[config.mk]
export PLATFORM = ihp-sg13g2
export DESIGN_NAME = nibble_serial_addsub_ctrl_flat
export DESIGN_NICKNAME = d
export VERILOG_FILES = /design/src/rtl/nibble_serial_addsub_ctrl_if.sv /design/src/rtl/nibble_serial_addsub_ctrl.sv /design/src/flat_wrapper.sv
export SDC_FILE = /design/constraint.sdc
export NUM_CORES = 1
export LEC_CHECK = 0
export BUFFER_PORTS_ARGS = -buffer_cell sg13g2_buf_2
export CORE_MARGIN = 17
export CORE_UTILIZATION = 24
export CTS_BUF_LIST = sg13g2_buf_4 sg13g2_buf_8
export CTS_CLUSTER_SIZE = 6
export DETAILED_ROUTE_END_ITERATION = 8
export PLACE_DENSITY = 0.38
export SETUP_SLACK_MARGIN = 0.3
export SLEW_MARGIN = 0
export SYNTH_ARGS = -nofsm -noshare
export SYNTH_HDL_FRONTEND = slang
export SYNTH_SLANG_ARGS = --single-unit
[constraint.sdc]
create_clock -name clk -period 1.7 [get_ports clk]
set_input_delay 0.085 -clock clk [delete_from_list [all_inputs] [get_ports clk]]
set_output_delay 0.085 -clock clk [all_outputs]
set_load 0.02 [all_outputs]
[src/rtl/nibble_serial_addsub_ctrl_if.sv]
// nibble_serial_addsub_ctrl_if
// Request/response bundle between a requester and the nibble-serial
// add/subtract sequencer. The requester drives start/op_sub/a/b and
// watches busy/done/result/carry_out.
// Optional macro OVF_DETECT_EN adds the signed overflow flag to the bundle.

interface nibble_serial_addsub_ctrl_if #(
   parameter int WIDTH = 16
);

   logic             start;
   logic             op_sub;
   logic [WIDTH-1:0] a;
   logic [WIDTH-1:0] b;
   logic             busy;
   logic             done;
   logic [WIDTH-1:0] result;
   logic             carry_out;

`ifdef OVF_DETECT_EN
   logic             overflow;

   modport master (
      output start, op_sub, a, b,
      input  busy, done, result, carry_out, overflow
   );

   modport slave (
      input  start, op_sub, a, b,
      output busy, done, result, carry_out, overflow
   );
`else
   modport master (
      output start, op_sub, a, b,
      input  busy, done, result, carry_out
   );

   modport slave (
      input  start, op_sub, a, b,
      output busy, done, result, carry_out
   );
`endif

endinterface

[src/rtl/nibble_serial_addsub_ctrl.sv]
// nibble_serial_addsub_ctrl
// Multi-word add/subtract sequencer that time-shares one 4-bit ripple-carry
// slice (four_bit_rca), processing the operands one nibble per clock, LSB
// nibble first, with the carry held in a register between nibbles.
// Subtraction is a + ~b + 1: B is one's-complemented at latch time and the
// carry register is preloaded with 1.
// Optional macro OVF_DETECT_EN adds a registered signed-overflow flag.
// WIDTH must be a multiple of 4 and at least 4.

module four_bit_rca (
   input  logic [3:0] A,
   input  logic [3:0] B,
   input  logic       Cin,
   output logic [3:0] S,
   output logic       Cout
);

   logic [4:0] carryChain;

   // Plain ripple of four full adders, purely combinational
   always_comb begin
      carryChain    = '0;
      S             = '0;
      carryChain[0] = Cin;
      for (int i = 0; i < 4; i++) begin
         S[i]            = A[i] ^ B[i] ^ carryChain[i];
         carryChain[i+1] = (A[i] & B[i]) | (carryChain[i] & (A[i] ^ B[i]));
      end
      Cout = carryChain[4];
   end

endmodule

module nibble_serial_addsub_ctrl #(
   parameter int WIDTH = 16
) (
   input logic                        clk,
   input logic                        rst,
   nibble_serial_addsub_ctrl_if.slave bus
);

   localparam int NIBBLES = WIDTH / 4;
   localparam int IDXW    = (NIBBLES > 1) ? $clog2(NIBBLES) : 1;
   localparam logic [IDXW-1:0] LAST_IDX = IDXW'(NIBBLES - 1);

   typedef enum logic [1:0] {
      IDLE = 2'd0,
      RUN  = 2'd1,
      DONE = 2'd2
   } stateT;

   stateT            state;
   stateT            nextState;

   logic [WIDTH-1:0] opA;
   logic [WIDTH-1:0] opB;
   logic [WIDTH-1:0] resultReg;
   logic             carryReg;
   logic             carryOutReg;
   logic [IDXW-1:0]  nibbleIdx;

   logic             accept;
   logic             finalEdge;

   logic [3:0]       nibA;
   logic [3:0]       nibB;
   logic [3:0]       nibS;
   logic             nibCout;

   // The slice only ever sees registered values, so no input port reaches an output combinationally
   assign nibA = opA[{nibbleIdx, 2'b00} +: 4];
   assign nibB = opB[{nibbleIdx, 2'b00} +: 4];

   four_bit_rca slice (
      .A    (nibA),
      .B    (nibB),
      .Cin  (carryReg),
      .S    (nibS),
      .Cout (nibCout)
   );

   // State register; reset drops straight back to IDLE even mid-operation
   always_ff @(posedge clk or posedge rst) begin
      if (rst) begin
         state <= IDLE;
      end else begin
         state <= nextState;
      end
   end

   // Next-state decode: start is only honoured in IDLE, RUN ends on the top nibble
   always_comb begin
      nextState = state;
      accept    = 1'b0;
      finalEdge = 1'b0;
      unique case (state)
         IDLE: begin
            if (bus.start) begin
               accept    = 1'b1;
               nextState = RUN;
            end
         end
         RUN: begin
            if (nibbleIdx == LAST_IDX) begin
               finalEdge = 1'b1;
               nextState = DONE;
            end
         end
         DONE: begin
            nextState = IDLE;
         end
         default: begin
            nextState = IDLE;
         end
      endcase
   end

   // Operand latch on accept, then one nibble of result and carry per RUN clock
   always_ff @(posedge clk or posedge rst) begin
      if (rst) begin
         opA         <= '0;
         opB         <= '0;
         resultReg   <= '0;
         carryReg    <= 1'b0;
         carryOutReg <= 1'b0;
         nibbleIdx   <= '0;
      end else if (accept) begin
         opA       <= bus.a;
         opB       <= bus.op_sub ? ~bus.b : bus.b;
         carryReg  <= bus.op_sub;
         nibbleIdx <= '0;
      end else if (state == RUN) begin
         resultReg[{nibbleIdx, 2'b00} +: 4] <= nibS;
         carryReg                           <= nibCout;
         if (finalEdge) begin
            carryOutReg <= nibCout;
         end else begin
            nibbleIdx <= nibbleIdx + 1'b1;
         end
      end
   end

`ifdef OVF_DETECT_EN
   logic ovfReg;

   // Signed overflow: same-sign operands producing a result of the other sign
   always_ff @(posedge clk or posedge rst) begin
      if (rst) begin
         ovfReg <= 1'b0;
      end else if ((state == RUN) && finalEdge) begin
         ovfReg <= (opA[WIDTH-1] == opB[WIDTH-1]) && (nibS[3] != opA[WIDTH-1]);
      end
   end

   assign bus.overflow = ovfReg;
`endif

   assign bus.busy      = (state != IDLE);
   assign bus.done      = (state == DONE);
   assign bus.result    = resultReg;
   assign bus.carry_out = carryOutReg;

endmodule
[src/flat_wrapper.sv]
// flat-port wrapper written by rule: the top's interface ports become plain ports
module nibble_serial_addsub_ctrl_flat 
#(
   parameter int WIDTH = 16
)
  (clk, rst, bus_start, bus_op_sub, bus_a, bus_b, bus_busy, bus_done, bus_result, bus_carry_out);
  nibble_serial_addsub_ctrl_if #(.WIDTH(WIDTH)) bus_i ();
  input logic clk;
  input logic rst;
  input wire logic [$bits(bus_i.start)-1:0] bus_start;
  input wire logic [$bits(bus_i.op_sub)-1:0] bus_op_sub;
  input wire logic [$bits(bus_i.a)-1:0] bus_a;
  input wire logic [$bits(bus_i.b)-1:0] bus_b;
  output wire logic [$bits(bus_i.busy)-1:0] bus_busy;
  output wire logic [$bits(bus_i.done)-1:0] bus_done;
  output wire logic [$bits(bus_i.result)-1:0] bus_result;
  output wire logic [$bits(bus_i.carry_out)-1:0] bus_carry_out;
  assign bus_i.start = bus_start;
  assign bus_i.op_sub = bus_op_sub;
  assign bus_i.a = bus_a;
  assign bus_i.b = bus_b;
  assign bus_busy = bus_i.busy;
  assign bus_done = bus_i.done;
  assign bus_result = bus_i.result;
  assign bus_carry_out = bus_i.carry_out;
  nibble_serial_addsub_ctrl #(.WIDTH(WIDTH)) u_core (.clk(clk), .rst(rst), .bus(bus_i));
endmodule
# --- After elaboration in Yosys (flattened, before gate mapping) ---
# Cells that the tools add are included.
op_classes:
  n_shift: 4
  bitwise: 22
  n_addsub: 2
  muxes: 14
  n_reduce_logical: 7
  n_eq_ne: 6
ops:
  columns: ["cell", "count"]
  rows:
  - ["$shiftx 16x5->4", 2]
  - ["$bwmux 16", 1]
  - ["$mux 16", 1]
  - ["$not 16->16", 1]
  - ["$shift 4x6->16 const A", 1]
  - ["$shiftx 4x6->16", 1]
  - ["$mux 2", 5]
  - ["$and 1x1->1", 8]
  - ["$xor 1x1->1", 8]
  - ["$mux 1", 6]
  - ["$neg 4->6", 1]
  - ["$reduce_and 2->1", 3]
  - ["$eq 2x2->1 const B", 2]
  - ["$ne 2x1->1 const B", 2]
  - ["$or 1x1->1", 4]
  - ["$pmux 2 s2", 1]
  - ["$reduce_bool 2->1", 2]
  - ["$reduce_and 3->1", 1]
  - ["$add 2x1->2 const B", 1]
  - ["$eq 2x1->1 const B", 1]
  - ["$logic_not 2->1", 1]
  - ["$ne 2x2->1 const B", 1]
  - ["$not 1->1", 1]
totals:
  wordCells: 62
  output_inout_bits: 19
  regBits: 54
  in_bits: 36

# --- Longest topological paths before layout ---
# Gate-level depths: netlist of the first run.
logic_depth:
  depth_word: 12
  mapped_depth: 7
  mapped_depth_nobuf: 5

# --- By module ---
# From an unflattened synthesis of the first run, not the netlist that was laid out.
hier_totals:
  hier_cells: 184
  hier_area_um2: 4679.3
modules_own_cells:
  columns: ["mod", "area_per_inst_um2", "instances", "seq_area_each_um2", "cells_each"]
  rows:
  - ["nibble_serial_addsub_ctrl", 4439.8, 1, 2645.4, 162]
  - ["four_bit_rca", 239.5, 1, 0.0, 22]

# --- Least setup slack after synthesis of the first run ---
# Ideal clock, no wire load.
synth_path:
  kind: "reg-to-reg"
  start: "register u_core.nibbleIdx[0]"
  end: "register u_core.resultReg[10], in the netlist u_core.bus.result[10]"
  required_time_ns: 1.573
  setup_time_ns: 0.127
  path_buffers: 2
  period_less_slack_ns: 1.247
  stages_incl_launch_ff: 8
  setup_slack_ns: 0.453
  arrival_time_ns: 1.121
  path_cell_list: "dfrbpq_1 -> buf_16 -> mux4_1 -> o21ai_1 -> and3_1 -> buf_8 -> or4_1 -> nand3_1"
synth_via:
  elab_chain_len: 11
  elab_cells_between_ends: 23
  classes_between: "add/sub: 1; shift: 4; mux: 1; bitwise: 17"
synth_lines:
  columns: ["element", "line_no", "rtl"]
  rows:
  - ["start, declared", "nibble_serial_addsub_ctrl.sv:60", "logic [IDXW-1:0] nibbleIdx;"]
  - ["start signal, assigned", "nibble_serial_addsub_ctrl.sv:138", "nibbleIdx <= nibbleIdx + 1'b1;"]
  - ["$shiftx 16x5->4, on equally long branches", "nibble_serial_addsub_ctrl.sv:71, nibble_serial_addsub_ctrl.sv:72", null]
  - ["$xor 1x1->1", "nibble_serial_addsub_ctrl.sv:26, nibble_serial_addsub_ctrl.sv:27", null]
  - ["$and 1x1->1", "nibble_serial_addsub_ctrl.sv:27", "carryChain[i+1] = (A[i] & B[i]) | (carryChain[i] & (A[i] ^ B[i]));"]
  - ["$or 1x1->1", "nibble_serial_addsub_ctrl.sv:27", null]
  - ["$and 1x1->1", "nibble_serial_addsub_ctrl.sv:27", null]
  - ["$or 1x1->1", "nibble_serial_addsub_ctrl.sv:27", null]
  - ["$and 1x1->1", "nibble_serial_addsub_ctrl.sv:27", null]
  - ["$or 1x1->1", "nibble_serial_addsub_ctrl.sv:27", null]
  - ["$xor 1x1->1", "nibble_serial_addsub_ctrl.sv:26", "S[i] = A[i] ^ B[i] ^ carryChain[i];"]
  - ["$shiftx 4x6->16", "nibble_serial_addsub_ctrl.sv:133", "resultReg[{nibbleIdx, 2'b00} +: 4] <= nibS;"]
  - ["$bwmux 16 *", "nibble_serial_addsub_ctrl.sv:133", null]
  - ["end signal, assigned by index", "nibble_serial_addsub_ctrl.sv:133", null]
  - ["end, declared", "nibble_serial_addsub_ctrl.sv:57", "logic [WIDTH-1:0] resultReg;"]
# Mark *: on every way between the ends. The rest lies on a longest branch, timed or not.
# A chain may end at the register's enable or synchronous reset.

# --- Worst setup path after layout of the first run ---
# Ends and elaborated chain as after synthesis.

==> metrics.yaml, run 1 <==
global_routing:
  grt_pass1_wl_um: 15900
  track_usage_pct: 4.60
  grt_remaining_overflow: 0
  antenna_found_initial: 0
  grt_max_degree: 9
  first_global_vias: 2297
floorplanning:
  core_area_mm2: 0.0201
  start_util_pct: 24.9
  die_x_um: 178
  dieArea_mm2: 0.0318
  ioPinCount: 55
  rows: 37
  die_y_um: 178
  n_tap_cell: 0
clock_network:
  cts_tree: "built"
  insertion_delay_ns: 0.18
  htreeDepth: 3
  postCtsHoldBufs: 0
  cts_buffers: 9
  root_buffer: "buf_8"
  clkSinkCount: 54
  cts_buffer_depth: 2
  path_clk_slew_ns: 0.03
detailed_routing:
  dr_total_vias: 2064
  wl_metal4_um: 46
  routed.top_layer: "Metal4"
  postRouteAntennaNets: 0
  drc_errors: 0
  routedWlPerCell_um: 30.9
  finalWirelength_um: 10400
  metal3WireLength_um: 5110
  routed_via_density: 6.12
  dr.pass1.iters: 4
  dr.first_iter.drc_count: 99
  wl_metal2_um: 5270
critical_path:
  crit_arrival_ns: 1.35
  cp-start-kind: "flip-flop"
  r2r-end: "u_core.bus.result[10]"
  critPathCaptureType: "flip-flop"
  critPathMaxFanout: 8
  crit_type: "flip-flop to flip-flop"
  reg2reg_slack_ns: 0.40
  rr_worst_depth: 6
  r2r-start: "u_core.nibbleIdx[0]"
  cp.required_ns: 1.76
  crit_start: "u_core.nibbleIdx[0]"
final_layout:
  syn_to_final_growth_pct: 17.0
  antenna_cells: 0
  fin_area_mm2: 0.00586
  num-nets-final: 373
  drive_gt1_share_pct: 24.3
  multi_input_area_mm2: 0.00216
  final_common_cell: "buf_2"
  mostFrequentLayoutCells: "buf_2 (65), dfrbpq_1 (52), buf_1 (27), mux2_1 (24)"
  final-seq-area_mm2: 0.00265
  fillers: 1374
timing:
  finalCritPeriodShare_pct: 76.2
  finalHoldViolations: 0
  setup_viol: 0
  worst_pin_slew_ns: 0.258
  period_needed_ns: 1.30
  fmax_mhz: 771
  rsz0062_at_grt: "true"
  fin_ws_ns: 0.404
  slew_viol_final: 0
  relSlewSlack_pct: 89.7
  setup-tns-final_ns: 0
  drv_fanout: 0
  hold_slack_ns: 0.0933
  fin_skew_ns: 0.00633
synth:
  yosys.area.top_type: "dfrbpq_1"
  synth_flop_cell: "dfrbpq_1"
  yosysWarnings: 1
  ys_ff_latch: 54
  synth_area_per_cell_um2: 20.2
  syn-instance-count: 248
  ys_seq_area_share_pct: 52.8
  synthDominantCellAreaShare_pct: 52.8
  ys_top_cells_by_area: "dfrbpq_1 (53%), mux2_1 (8.7%), mux4_1 (6.1%)"
  syn-num-nets: 284
  synth.distinct_cells: 27
  synth_area_mm2: 0.00501
place:
  dp_hpwl_um: 8010
  dp_slack_ns: 0.208
  place_area_mm2: 0.00553
  portBuffers: 54
  place_congestion: 0.489
worst_hold_path:
  holdPathEnd: "u_core.opA[3]"
  hp-class: "input pin to flip-flop"
  min-delay-start: "bus_a[3]"
  min_delay_path_depth: 2
run:
  maxCapViolations: 0
run_status:
  run_status: "completed"
## cells by family after synthesis
| group | Yosys count | synth area share (%) |
|---|---|---|
| compound gates | 33 | 6.05 |
| xor+xnor | 22 | 6.38 |
| mux | 32 | 14.8 |
| simple gates | 88 | 15.6 |
| flops | 54 | 52.8 |
| buf+inv | 19 | 4.38 |
## registers in the layout (all words and copies together) (netlist names)
signal / count
u_core.bus.result: 16
u_core.state: 2
u_core.carryReg: 1
u_core.opB: 16
u_core.bus.carry_out: 1
u_core.nibbleIdx: 2
u_core.opA: 16
## cell usage after synthesis, types with 3 or more instances
cell type,count
buf_8,3
nand3_1,10
o21ai_1,9
buf_1,10
or4_1,4
nor3_1,7
nor2_1,24
inv_1,4
mux4_1,8
a21oi_1,23
mux2_1,24
nand2_1,19
xnor2_1,21
nand4_1,12
dfrbpq_1,54
## through the flow
stage | utilization (%) | std cells
global route | 29.1 | 337
global placement | 27.5 | 316
detailed placement | 27.5 | 316
CTS | 28.9 | 335
finish | 29.1 | 337
floorplan | - | 248
## worst max-delay path by stage
stage,to,cells past startpoint
finish,u_core.bus.result[10],6
global route,u_core.bus.result[7],6
CTS,u_core.bus.result[6],7
detailed placement,u_core.bus.result[14],6
global placement,u_core.bus.result[6],6
floorplan,u_core.bus.result[10],7
## repair_timing
| action | in CTS | in global routing |
|---|---|---|
| resized for setup | 2 | 6 |
| pin swaps | 5 | 2 |
| setup buffers | 8 | 2 |
| setup endpoints to repair | 12 | 31 |
## layer usage
metal,GRT usage [%],up-vias
Metal3,7.99,19
Metal4,0,0
Metal2,10.7,939
Metal1,-,1106
Metal5,0,-
## area by class of cell
cell class,count,share of cell area [%]
clock inverter,2,0.186
clock buffer,9,3.62
multi-input combinational,175,36.8
timing repair buffer,93,13.8
sequential,54,45.2
inverter,4,0.372
## critical path, stage by stage, from the launching register on
cell      delay, ns
dfrbpq_2       0.21
buf_1          0.17
mux4_1         0.32
xor2_1         0.12
buf_2          0.12
or4_1          0.20
nand3_1        0.04
Power of run 1 is not shown: default switching activity piles up to over one toggle a cycle in this logic, so the estimate is an artifact.
==> run 2: changes to the inputs <==
--- a/config.mk
+++ b/config.mk
@@ -11,7 +11,7 @@
 export CTS_BUF_LIST = sg13g2_buf_4 sg13g2_buf_8
 export CTS_CLUSTER_SIZE = 6
 export DETAILED_ROUTE_END_ITERATION = 8
-export PLACE_DENSITY = 0.38
+export PLACE_DENSITY = 0.39
 export SETUP_SLACK_MARGIN = 0.3
 export SLEW_MARGIN = 0
 export SYNTH_ARGS = -nofsm -noshare
==> constraint.sdc (replaced) <==
create_clock -name clk -period 1.1 [get_ports clk]
set_input_delay 0.055 -clock clk [delete_from_list [all_inputs] [get_ports clk]]
set_output_delay 0.055 -clock clk [all_outputs]
set_load 0.02 [all_outputs]
==> run 2 against run 1 <==
Effect of this change: the flow now finishes with violations (setup timing); hold slack got worse by 0.027 ns; non-clock buffer count rose by 49; global-route usage rose by 0.096 points; flip-flop and latch count did not move; fmax fell by 0.33%; design area rose by 18%; via count rose by 10%; sequential share of layout area fell by 6.8 points; die area did not move; worst setup slack got worse by 0.60 ns; critical endpoint is now u_core.bus.result[2].
==> metrics.yaml, run 2 (same netlist as run 1, synthesis figures left out) <==
place:
  dp_hpwl_um: 8230  # was 8010 µm
  place_congestion: 0.499  # was 0.489
  dp_slack_ns: -0.207  # was 0.208 ns
  portBuffers: 54  # unchanged
  dp.cells: 354  # was 316
  place_area_mm2: 0.00590  # was 0.00553 mm²
critical_path:
  cp_cell_sequence: "mux4_1 > o21ai_1 > and3_1 > or4_1 > nand3_1"  # was buf_1 > mux4_1 > xor2_1 > buf_2 > or4_1 > nand3_1
  crit_arrival_ns: 1.36  # was 1.35 ns
  cp.required_ns: 1.15  # was 1.76 ns
  cp_top_family: "simple AND/OR/NAND/NOR gates"  # was multiplexers
  slowest_stage: "mux4_1"  # unchanged
  critPathCaptureType: "flip-flop"  # unchanged
  cpPeakStageDelay_ns: 0.28  # was 0.32 ns
  critPathMaxFanout: 8  # unchanged
  cp_num_buf_inv: 0  # was 2
  crit_type: "flip-flop to flip-flop"  # unchanged
  cp-start-kind: "flip-flop"  # unchanged
final_layout:
  num-nets-final: 422  # was 373
  mostFrequentLayoutCells: "buf_2 (67), buf_1 (52), dfrbpq_1 (52), mux2_1 (24), xnor2_1 (21)"  # was buf_2 (65), dfrbpq_1 (52), buf_1 (27), mux2_1 (24)
  final_common_cell: "buf_2"  # unchanged
  fin_area_mm2: 0.00691  # was 0.00586 mm²
  fillers: 1328  # was 1374
  syn_to_final_growth_pct: 37.9  # was 17.0%
  multi_input_area_mm2: 0.00229  # was 0.00216 mm²
  drive_gt1_share_pct: 35.3  # was 24.3%
  final-seq-area_mm2: 0.00265  # unchanged
  antenna_cells: 0  # unchanged
  finalNonFillerCells: 391  # was 337
timing:
  slew_viol_final: 0  # unchanged
  setup-tns-final_ns: -2.70  # was 0 ns
  worst_pin_slew_ns: 0.238  # was 0.258 ns
  fin_skew_ns: 0.00328  # was 0.00633 ns
  setup_viol: 18  # was 0
  finalHoldViolations: 0  # unchanged
  drv_fanout: 0  # unchanged
  period_needed_ns: 1.30  # about the same
  relSlewSlack_pct: 90.5  # was 89.7%
  fin_ws_ns: -0.201  # was 0.404 ns
  fmax_mhz: 769  # was 771 MHz
  rsz0062_at_grt: "true"  # unchanged
  finalCritPeriodShare_pct: 118  # was 76.2%
global_routing:
  grt_remaining_overflow: 0  # unchanged
  track_usage_pct: 4.70  # was 4.60%
  grt_max_degree: 9  # unchanged
  antenna_found_initial: 0  # unchanged
  first_global_vias: 2494  # was 2297
  grt_pass1_wl_um: 16700  # was 15900 µm
detailed_routing:
  routed.top_layer: "Metal4"  # unchanged
  routed_via_density: 5.81  # was 6.12
  metal3WireLength_um: 4900  # was 5110 µm
  finalWirelength_um: 10600  # was 10400 µm
  wl_metal4_um: 323  # was 46 µm
  wl_metal2_um: 5370  # was 5270 µm
  routedWlPerCell_um: 27.1  # was 30.9 µm
  dr.pass1.iters: 4  # unchanged
  postRouteAntennaNets: 0  # unchanged
  dr_total_vias: 2272  # was 2064
  dr.first_iter.drc_count: 97  # was 99
  drc_errors: 0  # unchanged
floorplanning:
  die_y_um: 178  # unchanged
  ioPinCount: 55  # unchanged
  rows: 37  # unchanged
  core_area_mm2: 0.0201  # unchanged
  start_util_pct: 24.9  # unchanged
  dieArea_mm2: 0.0318  # unchanged
  n_tap_cell: 0  # unchanged
  die_x_um: 178  # unchanged
clock_network:
  htreeDepth: 3  # unchanged
  postCtsHoldBufs: 0  # unchanged
  cts_buffers: 9  # unchanged
  cts_tree: "built"  # unchanged
  clkSinkCount: 54  # unchanged
  path_clk_slew_ns: 0.03  # about the same
  root_buffer: "buf_8"  # unchanged
  cts_buffer_depth: 2  # unchanged
  insertion_delay_ns: 0.18  # about the same
worst_hold_path:
  hp-class: "input pin to flip-flop"  # unchanged
run_status:
  violations: "setup timing"
  run_status: "finished with violations"  # was completed
run:
  maxCapViolations: 0  # unchanged
==> run 2: worst paths after layout <==
check,start,endpoint,slack (ns),cells past startpoint
min reg2reg,u_core.bus.carry_out,u_core.bus.carry_out,0.29,2
max,u_core.nibbleIdx[0],u_core.bus.result[2],-0.20,5
min,bus_a[2],u_core.opA[2],0.07,2
max reg2reg,u_core.nibbleIdx[0],u_core.bus.result[2],-0.20,5
max in group asynchronous,rst,u_core.opA[15],0.58,4
min in group asynchronous,rst,u_core.bus.result[9],0.16,2
==> run 2: layer usage <==
metal   vias to the layer above  global-route usage [%]
Metal1                     1217                       -
Metal2                     1009                    11.3
Metal3                       46                    7.83
Metal4                        0                  0.0706
Metal5                        -                       0
==> run 2: timing repair <==
item	4_1_cts	5_1_grt
setup endpoints to repair	53	55
gates cloned	0	0
pin swaps	5	8
resized for setup	53	25
setup buffers	17	4
==> run 2: final cells by class <==
cell class / instances / share of cell area, %
inverters: 4 / 0.447
flip-flops and latches: 54 / 38.4
clock buffers: 9 / 3.07
repair buffers: 142 / 24.4
multi-input cells: 175 / 33.1
clock inverters: 7 / 0.552
==> run 2: metrics by stage <==
step | util, % | hold slack [ns]
after floorplan | - | 0.184
after global placement | 29.3 | 0.245
after detailed placement | 29.3 | 0.244
after CTS | 33.0 | 0.0522
after global routing | 34.3 | 0.0406
final | 34.3 | 0.0658
Power of run 2 is left out for the same reason.
==> run 3: changes to the inputs <==
--- a/config.mk
+++ b/config.mk
@@ -6,10 +6,10 @@
 export NUM_CORES = 1
 export LEC_CHECK = 0
 export BUFFER_PORTS_ARGS = -buffer_cell sg13g2_buf_2
+export CORE_ASPECT_RATIO = 0.5
 export CORE_MARGIN = 17
 export CORE_UTILIZATION = 24
 export CTS_BUF_LIST = sg13g2_buf_4 sg13g2_buf_8
-export CTS_CLUSTER_SIZE = 6
 export DETAILED_ROUTE_END_ITERATION = 8
 export PLACE_DENSITY = 0.39
 export SETUP_SLACK_MARGIN = 0.3
==> run 3 against run 2 <==
Effect of this change: the run still ends with setup timing unresolved; wire length increased by 0.37%; critical path depth rose by 2; largest cell class unchanged; clock-buffer cell count stayed put; critical path type unchanged; hold slack improved by 0.0011 ns.
==> metrics.yaml, run 3 (same netlist as run 1, synthesis figures left out) <==
timing:
  fmax_mhz: 774  # was 769 MHz
  rsz0062_at_grt: "true"  # unchanged
  finalHoldViolations: 0  # unchanged
  slew_viol_final: 0  # unchanged
  fin_skew_ns: 0.00588  # was 0.00328 ns
  finalCritPeriodShare_pct: 117  # was 118%
  setup_viol: 18  # unchanged
  relSlewSlack_pct: 90.0  # was 90.5%
  fin_ws_ns: -0.192  # was -0.201 ns
  period_needed_ns: 1.29  # was 1.30 ns
  drv_fanout: 0  # unchanged
  worst_pin_slew_ns: 0.250  # was 0.238 ns
worst_hold_path:
  hp-class: "input pin to flip-flop"  # unchanged
  min_delay_path_depth: 2  # unchanged
  holdPathEnd: "u_core.opA[3]"  # was u_core.opA[2]
  min-delay-start: "bus_a[3]"  # was bus_a[2]
critical_path:
  cp.required_ns: 1.16  # was 1.15 ns
  cp-start-kind: "flip-flop"  # unchanged
  critPathMaxFanout: 4  # was 8
  critPathCaptureType: "flip-flop"  # unchanged
  reg2reg_slack_ns: -0.19  # was -0.20 ns
  rr_worst_depth: 7  # was 5
  r2r-start: "u_core.nibbleIdx[0]"  # unchanged
  crit_arrival_ns: 1.35  # was 1.36 ns
  crit_type: "flip-flop to flip-flop"  # unchanged
  r2r-end: "u_core.bus.result[13]"  # was u_core.bus.result[2]
place:
  place_congestion: 0.485  # was 0.499
  dp_slack_ns: -0.203  # was -0.207 ns
  portBuffers: 54  # unchanged
  dp_hpwl_um: 8260  # was 8230 µm
final_layout:
  num-nets-final: 421  # was 422
  antenna_cells: 0  # unchanged
  fillers: 1299  # was 1328
  mostFrequentLayoutCells: "buf_2 (68), buf_1 (51), dfrbpq_1 (51), mux2_1 (24), xnor2_1 (21)"  # was buf_2 (67), buf_1 (52), dfrbpq_1 (52), mux2_1 (24), xnor2_1 (21)
  multi_input_area_mm2: 0.00230  # was 0.00229 mm²
  drive_gt1_share_pct: 36.8  # was 35.3%
  final-seq-area_mm2: 0.00265  # about the same
  final_common_cell: "buf_2"  # unchanged
  syn_to_final_growth_pct: 38.4  # was 37.9%
global_routing:
  track_usage_pct: 4.45  # was 4.70%
  grt_pass1_wl_um: 16300  # was 16700 µm
  grt_max_degree: 9  # unchanged
  antenna_found_initial: 0  # unchanged
  grt_remaining_overflow: 0  # unchanged
  first_global_vias: 2431  # was 2494
detailed_routing:
  dr_total_vias: 2229  # was 2272
  dr.first_iter.drc_count: 87  # was 97
  routed_via_density: 5.73  # was 5.81
  dr.pass1.iters: 4  # unchanged
  finalWirelength_um: 10600  # about the same
  postRouteAntennaNets: 0  # unchanged
  routedWlPerCell_um: 27.3  # was 27.1 µm
  drc_errors: 0  # unchanged
clock_network:
  root_buffer: "buf_8"  # unchanged
  cts_buffer_depth: 2  # unchanged
  clkSinkCount: 54  # unchanged
  cts_tree: "built"  # unchanged
  insertion_delay_ns: 0.18  # about the same
  htreeDepth: 3  # unchanged
  cts_buffers: 9  # unchanged
  path_clk_slew_ns: 0.03  # about the same
floorplanning:
  start_util_pct: 25.0  # was 24.9%
  ioPinCount: 55  # unchanged
  rows: 26  # was 37
  die_y_um: 136  # was 178 µm
  dieArea_mm2: 0.0324  # was 0.0318 mm²
  core_area_mm2: 0.0200  # was 0.0201 mm²
  n_tap_cell: 0  # unchanged
  die_x_um: 238  # was 178 µm
run_status:
  run_status: "finished with violations"  # unchanged
  violations: "setup timing"  # unchanged
run:
  maxCapViolations: 0  # unchanged
==> run 3: cell count changes in the layout (fill, tap and decap cells not counted), sizes merged <==
cell / change
buf: -1
inv: -1
==> run 3: repair_timing <==
action | CTS | global route
gates resized for setup | 62 | 18
hold buffers | 0 | 0
endpoints found under the hold margin | 0 | 0
setup buffers | 15 | 2
endpoints found under the setup margin | 54 | 56
pin swaps | 11 | 14
==> run 3: through the flow <==
step / cell area [µm²] / hold slack, ns / cells / TNS, ns / utilization (%)
floorplan: 5080 / 0.184 / 248 / -0.962 / -
global placement: 5950 / 0.244 / 357 / -1.97 / 29.7
detailed placement: 5950 / 0.244 / 357 / -2.40 / 29.7
CTS: 6810 / 0.0510 / 387 / -2.26 / 34.0
global route: 6930 / 0.0455 / 389 / -3.62 / 34.6
finish: 6930 / 0.0669 / 389 / -2.14 / 34.6
==> run 3: cell type report <==
| cell class | instances | share of cell area, % |
|---|---|---|
| Clock inverter | 6 | 0.471 |
| Multi-Input combinational cell | 175 | 33.2 |
| Sequential cell | 54 | 38.2 |
| Inverter | 4 | 0.707 |
| Clock buffer | 9 | 3.06 |
| Timing Repair Buffer | 141 | 24.3 |
==> run 3: how the worst max path moves through the flow <==
stage / endpoint / start / slack [ns] / cells past startpoint
final: u_core.bus.result[13] / u_core.nibbleIdx[0] / -0.19 / 7
after global routing: u_core.bus.result[13] / u_core.nibbleIdx[0] / -0.28 / 7
after CTS: u_core.bus.result[7] / u_core.nibbleIdx[0] / -0.17 / 8
after detailed placement: u_core.bus.result[13] / u_core.nibbleIdx[0] / -0.20 / 6
after global placement: u_core.bus.result[5] / u_core.nibbleIdx[0] / -0.18 / 6
after floorplan: u_core.bus.result[2] / u_core.nibbleIdx[0] / -0.11 / 7
==> run 3: worst max-delay path: stages, from the launching register on <==
cell	delay, ns
dfrbpq_2	0.24
mux4_1	0.26
o21ai_1	0.16
buf_1	0.12
nand2_1	0.07
xnor2_1	0.10
buf_2	0.10
mux2_1	0.11
==> run 3: routing by layer <==
layer	GRT usage [%]	vias up	wire, µm
Metal5	0	-	0
Metal2	11.6	1009	6090
Metal3	6.87	10	4510
Metal4	0	0	39
Metal1	-	1210	-
Power of run 3 is left out for the same reason.
